## src/rtl/keypad_matrix_scan_pkg.sv

```systemverilog
// Shared constants for the key matrix scanner: matrix geometry common with the
// LED row-scan display driver, and the scan FSM state encoding.
package keypad_matrix_scan_pkg;

  // Matrix is SIZE x SIZE; ADDRESS = clog2(SIZE) bits select a row.
  localparam int unsigned SIZE    = 8;
  localparam int unsigned ADDRESS = 3;

  // Scan FSM: drive a row and let it settle, sample its columns, then close the frame.
  typedef enum logic [1:0] {
    StDrive   = 2'd0,
    StSample  = 2'd1,
    StCompare = 2'd2
  } scan_state_e;

endpackage

```

## src/rtl/keypad_matrix_scan_col_sync.sv

```systemverilog
// SIZE-wide two-flop synchronizer for the asynchronous key column lines.
module keypad_matrix_scan_col_sync #(
  parameter int unsigned SIZE = 8
) (
  input  logic            clk,
  input  logic            rst_n,
  input  logic [SIZE-1:0] d,
  output logic [SIZE-1:0] q
);

  logic [SIZE-1:0] meta_q;
  logic [SIZE-1:0] sync_q;

  // Two back-to-back flops; only sync_q is used downstream.
  always_ff @(posedge clk or negedge rst_n) begin
    if (!rst_n) begin
      meta_q <= '0;
      sync_q <= '0;
    end else begin
      meta_q <= d;
      sync_q <= meta_q;
    end
  end

  assign q = sync_q;

endmodule

```

## src/rtl/keypad_matrix_scan.sv

```systemverilog
// Key matrix row scanner: strobes one row at a time, samples the synchronized
// column lines into a raw frame and debounces whole frames into keys.
// Key bit (r*SIZE + c) is the key at row r, column c (display frame layout).
module keypad_matrix_scan
  import keypad_matrix_scan_pkg::*;
#(
  parameter int unsigned SIZE       = keypad_matrix_scan_pkg::SIZE,
  parameter int unsigned ADDRESS    = keypad_matrix_scan_pkg::ADDRESS,
  parameter int unsigned SETTLE     = 4,  // >= 3 so the 2-flop sync has caught up
  parameter int unsigned DEB_FRAMES = 3   // >= 1 identical frames before keys update
) (
  input  logic                 osc_clk,
  input  logic                 rst_n,
  input  logic                 scan_en,
  input  logic [SIZE-1:0]      col_in,
  output logic [SIZE-1:0]      row,
  output logic [SIZE*SIZE-1:0] keys,
  output logic [SIZE*SIZE-1:0] press,
  // "release" is a reserved word in SystemVerilog, hence key_release.
  output logic [SIZE*SIZE-1:0] key_release,
  output logic                 keys_valid,
  output logic                 frame_done
);

  localparam int unsigned CntW = (SETTLE > 1) ? $clog2(SETTLE) : 1;
  localparam int unsigned StW  = $clog2(DEB_FRAMES) + 1;
  localparam logic [CntW-1:0]    CntLast = CntW'(SETTLE - 1);
  localparam logic [ADDRESS-1:0] IdxLast = ADDRESS'(SIZE - 1);
  localparam logic [StW-1:0]     StMax   = StW'(DEB_FRAMES - 1);
  // stable count seen just before the DEB_FRAMES-th identical frame
  localparam logic [StW-1:0]     StHit   = StW'((DEB_FRAMES >= 2) ? DEB_FRAMES - 2 : 0);

  scan_state_e            state_q, state_d;
  logic [ADDRESS-1:0]     idx_q, idx_d;
  logic [CntW-1:0]        cnt_q, cnt_d;
  logic                   active_q;
  logic [SIZE*SIZE-1:0]   raw_q, raw_d;
  logic [SIZE*SIZE-1:0]   last_raw_q, last_raw_d;
  logic [StW-1:0]         stable_q, stable_d;
  logic [SIZE*SIZE-1:0]   keys_q, keys_d;
  logic [SIZE*SIZE-1:0]   press_q, press_d;
  logic [SIZE*SIZE-1:0]   rel_q, rel_d;
  logic                   valid_q, valid_d;
  logic                   done_q, done_d;
  logic [SIZE-1:0]        col_sync;
  logic                   same_frame;
  logic                   deb_hit;

  keypad_matrix_scan_col_sync #(
    .SIZE (SIZE)
  ) u_col_sync (
    .clk   (osc_clk),
    .rst_n (rst_n),
    .d     (col_in),
    .q     (col_sync)
  );

  assign same_frame = (raw_q == last_raw_q);
  assign deb_hit    = (DEB_FRAMES == 1) || (same_frame && (stable_q == StHit));

  // Next-state: scan sequencing, raw frame capture and frame-level debounce.
  always_comb begin
    state_d    = state_q;
    idx_d      = idx_q;
    cnt_d      = cnt_q;
    raw_d      = raw_q;
    last_raw_d = last_raw_q;
    stable_d   = stable_q;
    keys_d     = keys_q;
    press_d    = press_q;
    rel_d      = rel_q;
    valid_d    = 1'b0;
    done_d     = 1'b0;

    if (!scan_en) begin
      // Abandon the partial frame; the next enable starts a fresh debounce run.
      state_d  = StDrive;
      idx_d    = '0;
      cnt_d    = '0;
      raw_d    = '0;
      stable_d = '0;
    end else if (active_q) begin
      unique case (state_q)
        StDrive: begin
          if (cnt_q == CntLast) begin
            cnt_d   = '0;
            state_d = StSample;
          end else begin
            cnt_d = cnt_q + CntW'(1);
          end
        end
        StSample: begin
          raw_d[idx_q*SIZE +: SIZE] = col_sync;
          if (idx_q == IdxLast) begin
            state_d = StCompare;
          end else begin
            idx_d   = idx_q + ADDRESS'(1);
            state_d = StDrive;
          end
        end
        StCompare: begin
          done_d  = 1'b1;
          idx_d   = '0;
          state_d = StDrive;
          if (!same_frame) begin
            last_raw_d = raw_q;
            stable_d   = '0;
          end else if (stable_q != StMax) begin
            stable_d = stable_q + StW'(1);
          end
          if (deb_hit && (raw_q != keys_q)) begin
            keys_d  = raw_q;
            press_d = raw_q & ~keys_q;
            rel_d   = ~raw_q & keys_q;
            valid_d = 1'b1;
          end
        end
        default: state_d = StDrive;
      endcase
    end
  end

  // State registers; active_q delays scan start by one cycle so row drops the cycle after disable.
  always_ff @(posedge osc_clk or negedge rst_n) begin
    if (!rst_n) begin
      state_q    <= StDrive;
      idx_q      <= '0;
      cnt_q      <= '0;
      active_q   <= 1'b0;
      raw_q      <= '0;
      last_raw_q <= '0;
      stable_q   <= '0;
      keys_q     <= '0;
      press_q    <= '0;
      rel_q      <= '0;
      valid_q    <= 1'b0;
      done_q     <= 1'b0;
    end else begin
      state_q    <= state_d;
      idx_q      <= idx_d;
      cnt_q      <= cnt_d;
      active_q   <= scan_en;
      raw_q      <= raw_d;
      last_raw_q <= last_raw_d;
      stable_q   <= stable_d;
      keys_q     <= keys_d;
      press_q    <= press_d;
      rel_q      <= rel_d;
      valid_q    <= valid_d;
      done_q     <= done_d;
    end
  end

  // Row strobe: one-hot during drive/sample, released in compare and while idle.
  always_comb begin
    row = '0;
    if (active_q && (state_q != StCompare)) begin
      row[idx_q] = 1'b1;
    end
  end

  assign keys        = keys_q;
  assign press       = press_q;
  assign key_release = rel_q;
  assign keys_valid  = valid_q;
  assign frame_done  = done_q;

endmodule

```

## config.mk

```make
export PLATFORM = asap7
export DESIGN_NAME = keypad_matrix_scan
export DESIGN_NICKNAME = d
export VERILOG_FILES = /design/src/rtl/keypad_matrix_scan_pkg.sv /design/src/rtl/keypad_matrix_scan_col_sync.sv /design/src/rtl/keypad_matrix_scan.sv
export SDC_FILE = /design/constraint.sdc
export NUM_CORES = 1
export LEC_CHECK = 0
export ABC_AREA = 1
export BUFFER_PORTS_ARGS = -buffer_cell BUFx3_ASAP7_75t_R
export CORE_UTILIZATION = 54
export CORNER = TC
export DETAILED_ROUTE_END_ITERATION = 8
export PLACE_DENSITY = 0.86
export SYNTH_ARGS = -nofsm -noshare
export SYNTH_HDL_FRONTEND = slang
export SYNTH_SLANG_ARGS = --single-unit
```

## constraint.sdc

```tcl
# times in ps, capacitances in fF
create_clock -name osc_clk -period 340 [get_ports osc_clk]
set_clock_uncertainty 5 [all_clocks]
set_input_delay 17 -clock osc_clk [delete_from_list [all_inputs] [get_ports osc_clk]]
set_output_delay 17 -clock osc_clk [all_outputs]
set_load 1 [all_outputs]
```

# == Yosys cells after proc, flatten, opt, wreduce, memory -nomap -nowiden ==
# Index checks and enable logic that the tools add are counted.
# op_classes
magnitude_cmp,2
mul,0
shifts,2
reduce_logical,12
bitwise_logic,5
n_div,0
eq_ne,17
mux,32
add_sub_neg,4
# op_table
op,n
64-bit two-way mux,3
64-bit AND,2
64-bit inverter,2
64-bit bitwise mux,1
64-bit equality test,1
64-bit != test,1
8-bit by 34-bit variable shift with 64-bit output (first input constant),1
8-bit by 34-bit variable part select with 64-bit output,1
6-bit negation with 34-bit output,1
3-bit two-way mux,8
2-bit two-way mux,8
1-bit two-way mux,8
8-bit two-way mux,1
2-bit by 1-bit != test with 1-bit output (second input constant),4
4-bit AND reduction,2
3-bit by 1-bit adder with 3-bit output (second input constant),2
3-bit by 2-bit != test with 1-bit output (second input constant),2
3-bit != test (second input constant),2
3-bit case mux with 2 select lines,1
2-bit AND reduction,3
3-bit AND reduction,2
2-bit equality test (second input constant),2
1-bit logical AND,4
3-bit by 4-bit less-than comparator with 1-bit output (second input constant),1
other kinds (11),11
# totals
ramBits,0
reg_bits,349
rom_bits,0
latch_bits,0
in_bits,11
memories,0
out_inout_bits,202
word_cells,88

# == Depth between registers and ports, before layout ==
# Gate-level depths: netlist of run 1.
# depth
word_depth,7
depth_mapped,15
mapped_depth_nobuf,13

# == Cells and area by module ==
# A second synthesis of run 1 with hierarchy kept.
# unflattened
cells_unflattened,1988
hier_area_um2,289.005
# by_module_without_submodules
mod,seq_area_each_um2,area_each_um2,n_inst,cells_each
keypad_matrix_scan,126.234,281.729,1,1955
keypad_matrix_scan_col_sync,6.065,7.275,1,33

# == Least setup slack after synthesis of run 1 ==
# OpenSTA, ideal clock, no wires.
# synth_timing
kind,register to register
startpoint,reg raw_q[37]
endpoint,"reg keys_q[41], in the netlist keys[41]"
synth_period_minus_slack_ps,375.0
stages_incl_launch_ff,14
setup_ps,28.2
required_time_ps,306.8
arrival_ps,341.8
path_buffers,2
path_slack_ps,-35.0
path_cell_list,DFFASRHQNx1 -> INVx1 -> NOR2x1 -> NOR2x1 -> AND2x2 -> AND2x2 -> NAND2x1 -> NOR2x1 -> NAND2x1 -> OAI21x1 -> BUFx2 -> BUFx2 -> OAI21x1 -> OAI21x1
# synth_between
elab_chain_cells,4
elab_cells_between_ends,5
classes_between,eq/ne: 2; reduce/logical: 3
# synth_rtl
element,line,rtl
start: declaration,keypad_matrix_scan.sv:37,"logic [SIZE*SIZE-1:0] raw_q, raw_d;"
start signal: assignment,keypad_matrix_scan.sv:143,raw_q <= raw_d;
64-bit equality test,keypad_matrix_scan.sv:58,assign same_frame = (raw_q == last_raw_q);
1-bit logical AND,keypad_matrix_scan.sv:59,assign deb_hit = (DEB_FRAMES == 1) || (same_frame && (stable_q == StHit));
1-bit logical AND *,keypad_matrix_scan.sv:111,if (deb_hit && (raw_q != keys_q)) begin
4-bit AND reduction (no source line) *,n/a,
end signal: assignment,keypad_matrix_scan.sv:146,keys_q <= keys_d;
end: declaration,keypad_matrix_scan.sv:40,"logic [SIZE*SIZE-1:0] keys_q, keys_d;"
# Every way passes the cells marked *; elsewhere a longest branch is shown, timed or not.
# A chain may end at the register's enable or synchronous reset.

# == Final worst setup path of run 1 ==
# layout_timing
startpoint,reg raw_q[32]
endpoint,"reg keys_q[56], in the netlist keys[56]"
# The elaborated chain is that of the path after synthesis.

==> out/results.txt, run 1 <==
FF+latch count, synth: 349
register area share after synthesis: 45.9%
CP Buf/Inv Count: 5
All-Layer GR Usage: 13.7%
Top Metal Used: M6
CTS root buf: BUFx8
Pre-antenna DRT Iters: 6
most area-hungry cell type in the Yosys netlist: DFFASRHQNx1
M3 WL post-DR: 4.19 mm
Hold Path Class: input port to async pin
Initial Utilization: 54.5%
CP max FO: 6
clock-pin slew on the worst setup and hold paths: 19 ps
Hold Vio Cnt, Final: 0
worst path cell trace: BUFx3 > NOR2x1 > NOR2x1 > NAND2x1 > NOR2x1 > NAND2x1 > NOR2x1 > NAND2x1 > OAI21x1 > BUFx6f > NOR2x2 > INVx6 > BUFx12f > BUFx12f > OAI21x1
Slew HR: 14.3%
fin crit share: 116%
Final nets: 3,075
total power divided by cell area: 4770 nW/um2
Finished Cell Area: 403 um2
crit path time final: 393 ps
RSZ-0062 raised after global routing: yes
failing checks: setup timing
CP max stage cell: DFFASRHQNx1
final core occ: 76.2%
CTS tree: built
Post-Syn Instances: 1,982
Post-DRT Antenna Nets: 0
IO Count: 213
post-DP HPWL: 4.97 mm
Num Clock Sinks: 349
share of the synthesized area in the top cell type: 45.9%
DR vias: 22,500
CTS Buf Count: 20
largest net degree at the start of global routing: 80
chip height: 25.1 um
post-synthesis instance area: 288 um2
CP Class: flop to flop
die footprint: 630 um2
Area Overhead vs Synth: 39.9%
Die X: 25.1 um
Site Rows: 85
Worst-Margin Slew: 274 ps
Antenna Diode Count: 0
Syn. warnings: 1
worst r2r dst: keys[56]
M4 WL: 984 um
global-route wire length before repair: 11.2 mm
delay-heaviest family, CP: simple AND/OR/NAND/NOR gates
status: complete, but fails checks
Peak VDD IR: 3.95 mV
most common cell after layout, fill and taps aside: BUFx3
top cells by area, synth: DFFASRHQNx1 46%, OAI21x1 10%, NOR2x1 10%
clk buf depth: 3
Final WS setup: -52.9 ps
Synth cell types: 25
syn avg cell area: 0.145 um2
Hold Slack: 2.98 ps
Final setup viols: 260
Final Wtd Congestion: 0.593
Pleak: 408 nW
PnR Total Power: 0.00192 W
R2R setup slack: -53 ps
Worst Path Required: 403 ps
IO Port Bufs: 212
vias in the first global route: 20,900
Worst-Skew Late Latency: 94 ps
dpl ws: -46.6 ps
M2 wire length: 2.31 mm
H-Tree Level Count: 1
DR WL/cell: 2.37 um
Post-DP Area: 364 um2
Worst Reg-to-Reg Cells: 15
max incr delay on CP: 70 ps
Max Slew Vio Count: 0
most frequent cells in the layout: 625 x BUFx3, 349 x DFFASRHQNx1, 349 x TIEHIx1
DRC Markers: 0
FILL cells: 1,913
worst flop-to-flop path startpoint: raw_q[32]
crit path capture type: flop
Critical Path Start Type: flop
Max Cap Violations: 0
post-DR vias/cell: 6.93
Worst Path Arrival: 456 ps
Core Area: 529 um2
layout cell share with drive strength beyond 1: 35.9%
most used cell, CP: NOR2x1
FMAX: 2540 MHz
Routed WL: 7.69 mm
total grt overflow: 0
initial DRC count: 561
[cells by family (layout without fill, tap and decap cells)]
| logic type | count (synthesis) | count (layout) | synth area share, % |
|---|---|---|---|
| and+or+nand+nor | 605 | 605 | 20.3 |
| AOI/OAI and AO/OA | 464 | 464 | 18.4 |
| buffers and inverters | 420 | 1167 | 7.46 |
| DFF | 349 | 349 | 45.9 |
| xor gates and xnor gates | 143 | 143 | 7.96 |
| other | 1 | 349 | 0.0152 |
[synthesized netlist by cell type, drive strengths merged]
| library cell | instances |
|---|---|
| NOR3 | 65 |
| AOI21 | 67 |
| TIEHI | 1 |
| DFFASRHQN | 349 |
| OAI21 | 259 |
| OA21 | 1 |
| AOI22 | 1 |
| NAND3 | 10 |
| XOR2 | 60 |
| OR3 | 2 |
| AND4 | 1 |
| AO21 | 68 |
| XNOR2 | 83 |
| AO32 | 16 |
| NOR2 | 337 |
| BUF | 90 |
| NAND2 | 144 |
| AND2 | 27 |
| AO22 | 52 |
| AND3 | 19 |
| INV | 330 |
[worst reg2reg max path, stage by stage, from the launching register on]
cell and delay, ps:
DFFASRHQNx1 70, BUFx3 30, NOR2x1 17, NOR2x1 15, NAND2x1 18, NOR2x1 14
NAND2x1 18, NOR2x1 18, NAND2x1 20, OAI21x1 20, BUFx6f 26, NOR2x2 17
INVx6 14, BUFx12f 24, BUFx12f 27, OAI21x1 15
[state kept, by name, summed over array words and instances, names as in the netlist, 3 cells and up]
name,count
last_raw_q,64
raw_q,64
keys,64
idx_q,3
key_release,64
u_col_sync.q,8
stable_q,3
press,64
u_col_sync.meta_q,8
[layout make-up]
| type | count | area (um2) | area share (%) |
|---|---|---|---|
| clock buffers | 31 | 7.57 | 1.88 |
| clock inverters | 4 | 0.306 | 0.0759 |
| inverters | 330 | 14.8 | 3.66 |
| multi-input cells | 1212 | 142 | 35.2 |
| flip-flops and latches | 349 | 132 | 32.8 |
| well taps | 170 | 4.96 | 1.23 |
| tie cells | 349 | 15.3 | 3.79 |
| repair buffers | 802 | 86.0 | 21.3 |
[through the flow]
step	std cells	TNS, ps
floorplan	2330	-2650
global placement	3077	-6558
detailed placement	3077	-7630
CTS	3215	-7159
global route	3247	-13718
finish	3247	-11403
[repair_timing]
item | 4_1_cts | 5_1_grt
gates cloned | 19 | 16
hold buffers | 49 | 1
endpoints found under the setup margin | 259 | 260
resized for setup | 131 | 128
pin swaps | 28 | 83
setup buffers | 36 | 17
hold endpoints to repair | 379 | 1
[worst max-delay path by stage]
| stage | startpoint | to | cells past startpoint |
|---|---|---|---|
| after floorplan | raw_q[37] | key_release[13] | 13 |
| after global placement | raw_q[63] | key_release[0] | 12 |
| after detailed placement | raw_q[39] | key_release[36] | 14 |
| after CTS | raw_q[1] | key_release[57] | 14 |
| after global routing | raw_q[32] | keys[56] | 15 |
| final | raw_q[32] | keys[56] | 15 |
[report_power, final]
part | total [W] | internal [W] | switching [W]
Combinational | 0.000255 | 0.000110 | 0.000145
Sequential | 0.000775 | 0.000754 | 0.0000206
Clock | 0.000893 | 0.000463 | 0.000430
Total | 0.00192 | 0.00133 | 0.000595
[layer usage]
metal	vias up	GRT usage, %
M7	-	0
M6	0	0
M5	2	2.17
M4	227	2.34
M3	1820	30.9
M2	12500	30.8
M1	7966	-
(Power assumes the default switching activity.)
==> run 2, diff against run 1 <==
--- a/config.mk
+++ b/config.mk
@@ -7,10 +7,13 @@
 export LEC_CHECK = 0
 export ABC_AREA = 1
 export BUFFER_PORTS_ARGS = -buffer_cell BUFx3_ASAP7_75t_R
-export CORE_UTILIZATION = 54
+export CORE_UTILIZATION = 56
 export CORNER = TC
+export CTS_BUF_LIST = BUFx2_ASAP7_75t_R BUFx4_ASAP7_75t_R BUFx8_ASAP7_75t_R
 export DETAILED_ROUTE_END_ITERATION = 8
-export PLACE_DENSITY = 0.86
+export PLACE_DENSITY = 0.89
 export SYNTH_ARGS = -nofsm -noshare
 export SYNTH_HDL_FRONTEND = slang
+export SYNTH_HIERARCHICAL = 1
+export SYNTH_MINIMUM_KEEP_SIZE = 0
 export SYNTH_SLANG_ARGS = --single-unit
==> out/results.txt, run 2 <==
total grt overflow: 0 (unchanged)
clk buf depth: 3 (unchanged)
Final setup viols: 260 (unchanged)
die footprint: 611 um2 (was 630 um2)
FILL cells: 1,887 (was 1,913)
post-DP HPWL: 5.16 mm (was 4.97 mm)
Multi-input gate area: 138 um2 (was 142 um2)
RSZ-0062 raised after global routing: yes (unchanged)
total power divided by cell area: 5290 nW/um2 (was 4770 nW/um2)
Worst Path Required: 413 ps (was 403 ps)
Pre-antenna DRT Iters: 4 (was 6)
layout cell share with drive strength beyond 1: 35.0% (was 35.9%)
H-Tree Level Count: 2 (was 1)
delay-heaviest family, CP: simple AND/OR/NAND/NOR gates (unchanged)
crit path time final: 395 ps (was 393 ps)
Worst Path Arrival: 468 ps (was 456 ps)
DR vias: 22,300 (was 22,500)
top cells by area, synth: DFFASRHQNx1 46%, OAI21x1 11%, NOR2x1 10% (was DFFASRHQNx1 46%, OAI21x1 10%, NOR2x1 10%)
initial DRC count: 470 (was 561)
register area share after synthesis: 45.8% (was 45.9%)
failing checks: setup timing (unchanged)
Num Clock Sinks: 349 (unchanged)
Cells after DPL: 3,049 (was 3,077)
CTS tree: built (unchanged)
Site Rows: 83 (was 85)
worst path cell trace: BUFx3 > XNOR2x2 > NAND2x1 > NOR2x1 > NAND2x1 > NOR2x1 > NAND2x1 > NOR2x2 > BUFx6f > NOR2x2 > BUFx12f > BUFx12f > NOR2x1 > AO21x1 (was BUFx3 > NOR2x1 > NOR2x1 > NAND2x1 > NOR2x1 > NAND2x1 > NOR2x1 > NAND2x1 > OAI21x1 > BUFx6f > NOR2x2 > INVx6 > BUFx12f > BUFx12f > OAI21x1)
Hold Vio Cnt, Final: 0 (unchanged)
most common cell after layout, fill and taps aside: BUFx3 (unchanged)
Setup TNS: -11,509 ps (was -11,403 ps)
Synth top cells by count: 349 x DFFASRHQNx1, 333 x NOR2x1, 298 x INVx1 (was 349 x DFFASRHQNx1, 336 x NOR2x1, 321 x INVx1)
most area-hungry cell type in the Yosys netlist: DFFASRHQNx1 (unchanged)
largest net degree at the start of global routing: 103 (was 80)
Top FF cell, synth: DFFASRHQNx1 (unchanged)
share of the synthesized area in the top cell type: 45.8% (was 45.9%)
Initial Utilization: 56.9% (was 54.5%)
CP max FO: 8 (was 6)
CP max stage cell: DFFASRHQNx1 (unchanged)
Routed WL: 7.65 mm (was 7.69 mm)
max incr delay on CP: 67 ps (was 70 ps)
DRC Markers: 0 (unchanged)
Critical Path Start Type: flop (unchanged)
Worst-Skew Late Latency: 87 ps (was 94 ps)
Post-DRT Antenna Nets: 0 (unchanged)
Worst-Margin Slew: 233 ps (was 274 ps)
dpl ws: -49.6 ps (was -46.6 ps)
Antenna Diode Count: 0 (unchanged)
Pleak: 386 nW (was 408 nW)
Max Cap Violations: 0 (unchanged)
FF+latch count, synth: 349 (unchanged)
Final nets: 3,045 (was 3,075)
Post-Syn Instances: 1,988 (was 1,982)
Die X: 24.7 um (was 25.1 um)
Area Overhead vs Synth: 36.3% (was 39.9%)
Post-DP Area: 363 um2 (was 364 um2)
vias in the first global route: 20,400 (was 20,900)
post-synthesis instance area: 289 um2 (was 288 um2)
All-Layer GR Usage: 14.0% (was 13.7%)
syn avg cell area: 0.145 um2 (about the same)
final cell count without fillers: 3,232 (was 3,247)
Max Slew Vio Count: 0 (unchanged)
most frequent cells in the layout: 603 x BUFx3, 349 x DFFASRHQNx1, 349 x TIEHIx1 (was 625 x BUFx3, 349 x DFFASRHQNx1, 349 x TIEHIx1)
fin crit share: 116% (about the same)
CP Buf/Inv Count: 4 (was 5)
Syn. warnings: 33 (was 1)
chip height: 24.7 um (was 25.1 um)
Hold Path Class: input port to flop (was input port to async pin)
Final WS setup: -54.6 ps (was -52.9 ps)
Synth cell types: 26 (was 25)
Core Area: 508 um2 (was 529 um2)
clock-pin slew on the worst setup and hold paths: 16 ps (was 19 ps)
status: complete, but fails checks (unchanged)
CP Class: flop to flop (unchanged)
post-synthesis async set-or-reset flop share: 100% (unchanged)
DR WL/cell: 2.37 um (about the same)
Slew HR: 27.1% (was 14.3%)
FMAX: 2530 MHz (was 2540 MHz)
post-DR vias/cell: 6.91 (was 6.93)
crit path capture type: flop (unchanged)
IO Count: 213 (unchanged)
Peak VDD IR: 2.53 mV (was 3.95 mV)
CTS root buf: BUFx8 (unchanged)
most numerous cell in the Yosys netlist: DFFASRHQNx1 (unchanged)
Final Wtd Congestion: 0.586 (was 0.593)
Finished Cell Area: 394 um2 (was 403 um2)
global-route wire length before repair: 11.0 mm (was 11.2 mm)
CTS Buf Count: 42 (was 20)
Reg area: 132 um2 (unchanged)
IO Port Bufs: 212 (unchanged)
run 2: worst paths after layout:
| path | slack, ps | cells after the start | to | startpoint |
|---|---|---|---|---|
| worst max register to register | -55 | 14 | last_raw_q[3] | raw_q[63] |
| min in group asynchronous | 10 | 6 | press[35] | rst_n |
| worst min-delay path | 7 | 6 | frame_done | scan_en |
| worst max-delay path | -55 | 14 | last_raw_q[3] | raw_q[63] |
| max in group asynchronous | 109 | 7 | press[56] | rst_n |
| worst min register to register | 46 | 1 | u_col_sync/q[3] | u_col_sync/meta_q[3] |
run 2: what timing repair did:
item	in CTS	in global routing
setup buffers	22	13
gates resized for setup	60	112
endpoints found under the setup margin	258	258
pin swaps	7	59
hold buffers	47	1
endpoints found under the hold margin	364	3
cloned	6	19
run 2: layer usage:
layer,part of all wire (%),up-vias,wire [um],global-route usage (%)
M4,14,253,1040,3.05
M7,0,-,0,0
M6,0.026,0,2,0
M1,-,7945,-,-
M3,55,1893,4180,31.5
M5,2.9,2,220,2.81
M2,29,12300,2200,30.4
run 2: report_power, final:
group / internal, W / leakage (nW) / switching, W
sequential: 0.000755 / 52.2 / 0.0000230
combinational: 0.000106 / 319 / 0.000143
clock: 0.000612 / 14.9 / 0.000447
total: 0.00147 / 386 / 0.000613
run 2: layout make-up:
cell class,count,share of cell area (%)
Timing Repair Buffer,741,19.4
Inverter,334,3.99
Tap cell,166,1.23
Timing Repair inverter,4,0.148
Sequential cell,349,33.6
Clock buffer,73,2.83
Multi-Input combinational cell,1213,34.9
Tie cell,349,3.87
Clock inverter,3,0.0444
run 2: kinds of logic after synthesis:
logic type / Yosys count / share of synthesized area, %
AOI/OAI and AO/OA: 466 / 18.4
and+or+nand+nor: 605 / 20.3
buffers and inverters: 424 / 7.69
other: 2 / 0.0303
DFF: 349 / 45.8
xor gates and xnor gates: 142 / 7.88
run 2: per-stage QoR:
step	hold slack, ps	total power [W]	util [%]
after floorplan	-9.16	0.000949	-
after global placement	16.1	0.00102	71.4
after detailed placement	16.2	0.00102	71.4
after CTS	2.05	0.00207	75.5
after global routing	3.84	0.00214	77.5
final	6.69	0.00209	77.5
run 2: worst min-delay path, cell delays in order:
cell and delay, ps:
BUFx2 16, BUFx3 16, BUFx2 18, INVx1 10
OR3x1 21, INVx1 12
==> run 3, diff against run 2 <==
--- a/config.mk
+++ b/config.mk
@@ -5,13 +5,13 @@
 export SDC_FILE = /design/constraint.sdc
 export NUM_CORES = 1
 export LEC_CHECK = 0
-export ABC_AREA = 1
 export BUFFER_PORTS_ARGS = -buffer_cell BUFx3_ASAP7_75t_R
-export CORE_UTILIZATION = 56
+export CORE_UTILIZATION = 55
 export CORNER = TC
 export CTS_BUF_LIST = BUFx2_ASAP7_75t_R BUFx4_ASAP7_75t_R BUFx8_ASAP7_75t_R
 export DETAILED_ROUTE_END_ITERATION = 8
-export PLACE_DENSITY = 0.89
+export PLACE_DENSITY = 0.88
+export SLEW_MARGIN = 20
 export SYNTH_ARGS = -nofsm -noshare
 export SYNTH_HDL_FRONTEND = slang
 export SYNTH_HIERARCHICAL = 1
==> out/results.txt, run 3 <==
clock-pin slew on the worst setup and hold paths: 15 ps (was 16 ps)
Routed WL: 9.95 mm (was 7.65 mm)
Num Clock Sinks: 349 (unchanged)
Syn. warnings: 33 (unchanged)
Worst Path Required: 415 ps (was 413 ps)
Die X: 24.0 um (was 24.7 um)
die footprint: 578 um2 (was 611 um2)
IO Port Bufs: 212 (unchanged)
crit path time final: 433 ps (was 395 ps)
top cells by area, synth: DFFASRHQNx1 50%, AO221x1 7.5%, AOI21x1 5.6% (was DFFASRHQNx1 46%, OAI21x1 11%, NOR2x1 10%)
Final Wtd Congestion: 0.675 (was 0.586)
Max Slew Vio Count: 0 (unchanged)
Peak VDD IR: 4.93 mV (was 2.53 mV)
Pre-antenna DRT Iters: 5 (was 4)
Worst Path Arrival: 507 ps (was 468 ps)
largest net degree at the start of global routing: 90 (was 103)
Slew HR: 45.9% (was 27.1%)
Hold Path Depth: 3 (was 6)
failing checks: setup timing (unchanged)
register area share after synthesis: 49.6% (was 45.8%)
Pleak: 404 nW (was 386 nW)
DR WL/cell: 3.41 um (was 2.37 um)
Final WS setup: -92.6 ps (was -54.6 ps)
syn avg cell area: 0.158 um2 (was 0.145 um2)
All-Layer GR Usage: 18.2% (was 14.0%)
post-synthesis instance area: 267 um2 (was 289 um2)
Synth top cells by count: 349 x DFFASRHQNx1, 270 x INVx1, 137 x AO221x1 (was 349 x DFFASRHQNx1, 333 x NOR2x1, 298 x INVx1)
Max Cap Violations: 0 (unchanged)
Critical Path Start Type: flop (unchanged)
R2R setup slack: -93 ps (was -55 ps)
FF+latch count, synth: 349 (unchanged)
crit path capture type: flop (unchanged)
Synth cell types: 28 (was 26)
post-DR vias/cell: 8.65 (was 6.91)
CP Class: flop to flop (unchanged)
worst flop-to-flop path startpoint: raw_q[7] (was raw_q[63])
Worst Reg-to-Reg Cells: 10 (was 14)
most area-hungry cell type in the Yosys netlist: DFFASRHQNx1 (unchanged)
Worst-Skew Late Latency: 89 ps (was 87 ps)
DRC Markers: 0 (unchanged)
Post-Syn Instances: 1,690 (was 1,988)
FMAX: 2310 MHz (was 2530 MHz)
post-synthesis async set-or-reset flop share: 100% (unchanged)
FILL cells: 1,480 (was 1,887)
Hold Path Sink: active_q (was frame_done)
Hold Vio Cnt, Final: 0 (unchanged)
H-Tree Level Count: 2 (unchanged)
status: complete, but fails checks (unchanged)
Final nets: 2,738 (was 3,045)
CP max FO: 40 (was 8)
Worst-Margin Slew: 173 ps (was 233 ps)
CTS tree: built (unchanged)
Top FF cell, synth: DFFASRHQNx1 (unchanged)
clk buf depth: 3 (unchanged)
Area Overhead vs Synth: 38.5% (was 36.3%)
post-DP HPWL: 6.25 mm (was 5.16 mm)
most frequent cells in the layout: 624 x BUFx3, 349 x DFFASRHQNx1, 349 x TIEHIx1 (was 603 x BUFx3, 349 x DFFASRHQNx1, 349 x TIEHIx1)
chip height: 24.0 um (was 24.7 um)
layout cell share with drive strength beyond 1: 44.7% (was 35.0%)
Initial Utilization: 55.5% (was 56.9%)
most common cell after layout, fill and taps aside: BUFx3 (unchanged)
Site Rows: 81 (was 83)
share of the synthesized area in the top cell type: 49.6% (was 45.8%)
most numerous cell in the Yosys netlist: DFFASRHQNx1 (unchanged)
total power divided by cell area: 5450 nW/um2 (was 5290 nW/um2)
CTS root buf: BUFx8 (unchanged)
Hold Slack: 8.56 ps (was 6.69 ps)
initial DRC count: 1,247 (was 470)
Hold Path Class: input port to flop (unchanged)
dpl ws: -85.1 ps (was -49.6 ps)
hold_sp: scan_en (unchanged)
Cells after DPL: 2,730 (was 3,049)
final cell count without fillers: 2,917 (was 3,232)
fin crit share: 127% (was 116%)
worst r2r dst: key_release[55] (was last_raw_q[3])
CTS Buf Count: 41 (was 42)
global-route wire length before repair: 13.0 mm (was 11.0 mm)
RSZ-0062 raised after global routing: yes (unchanged)
Antenna Diode Count: 0 (unchanged)
Core Area: 481 um2 (was 508 um2)
PnR Total Power: 0.00201 W (was 0.00209 W)
total grt overflow: 0 (unchanged)
IO Count: 213 (unchanged)
vias in the first global route: 21,400 (was 20,400)
DR vias: 25,200 (was 22,300)
Final setup viols: 260 (unchanged)
Post-DRT Antenna Nets: 0 (unchanged)
[run 3: changes by cell type after synthesis, sizes merged, moves of 64 or more]
| cell | change |
|---|---|
| AND2 | +73 |
| AO221 | +137 |
| AOI211 | +64 |
| NAND2 | -91 |
| NOR2 | -329 |
| OA21 | +132 |
| OAI21 | -259 |
| XNOR2 | -83 |
[run 3: area by class of cell]
type                            count  area, um2  share of cell area [%]
Timing Repair Buffer              768       78.2                    21.2
Tap cell                          162       4.72                    1.28
Tie cell                          349       15.3                    4.13
Sequential cell                   349        132                    35.8
Clock buffer                       65       10.1                    2.74
Multi-Input combinational cell    932        116                    31.3
Inverter                          286       13.1                    3.53
Clock inverter                      6      0.365                  0.0986
[run 3: kinds of logic (layout without fill, tap and decap cells)]
| family | Yosys count | in the layout | synth area share (%) |
|---|---|---|---|
| other cells | 2 | 349 | 0.0328 |
| simple gates | 257 | 257 | 9.02 |
| buf+inv | 408 | 1125 | 8.46 |
| xor+xnor | 68 | 68 | 4.08 |
| flops | 349 | 349 | 49.6 |
| compound gates | 606 | 607 | 28.9 |
[run 3: metal layers]
metal,GRT usage (%),vias up,wire length (um),part of all wire (%)
M1,-,7688,-,-
M2,36.1,12600,2130,21
M3,37.9,4007,4840,49
M4,7.39,857,2020,20
M5,8.46,36,902,9.1
M6,0,8,29,0.29
M7,0,-,26,0.26
[run 3: power breakdown]
group          leakage [nW]  switching (W)  total [W]  internal [W]
sequential             57.8      0.0000139   0.000848      0.000834
clock                  13.8       0.000454    0.00102      0.000564
combinational           332      0.0000927   0.000149     0.0000557
total                   404       0.000560    0.00201       0.00145
[run 3: worst max-delay path by stage]
stage | to | start | depth (start not counted) | slack (ps)
floorplan | keys[14] | raw_q[48] | 9 | -57
global placement | press[36] | raw_q[55] | 10 | -79
detailed placement | key_release[19] | raw_q[45] | 9 | -85
CTS | press[1] | raw_q[55] | 10 | -72
global route | key_release[53] | raw_q[8] | 10 | -92
finish | key_release[55] | raw_q[7] | 10 | -93
[run 3: what timing repair did]
| action | 4_1_cts | 5_1_grt |
|---|---|---|
| setup buffers | 18 | 11 |
| cloned | 20 | 20 |
| pin swaps | 56 | 60 |
| endpoints found under the hold margin | 99 | 2 |
| hold buffers | 47 | 1 |
| setup endpoints to repair | 260 | 260 |
[run 3: through the flow]
| step | cell area (um2) | TNS (ps) | utilization [%] |
|---|---|---|---|
| final | 370 | -21006 | 76.9 |
| after global routing | 370 | -21342 | 76.9 |
| after CTS | 363 | -16088 | 75.5 |
| after detailed placement | 342 | -18555 | 71.1 |
| after global placement | 342 | -16617 | 71.1 |
| after floorplan | 288 | -11340 | - |
[run 3: worst max-delay path: stages (launching register included)]
cell and delay (ps):
DFFASRHQNx1 68, BUFx3 26, XOR2x2 28, OR4x1 35, OR5x1 40, OR4x1 43, OR3x2 51, BUFx12f 29
BUFx12f 26, AO221x1 41, OA21x2 21
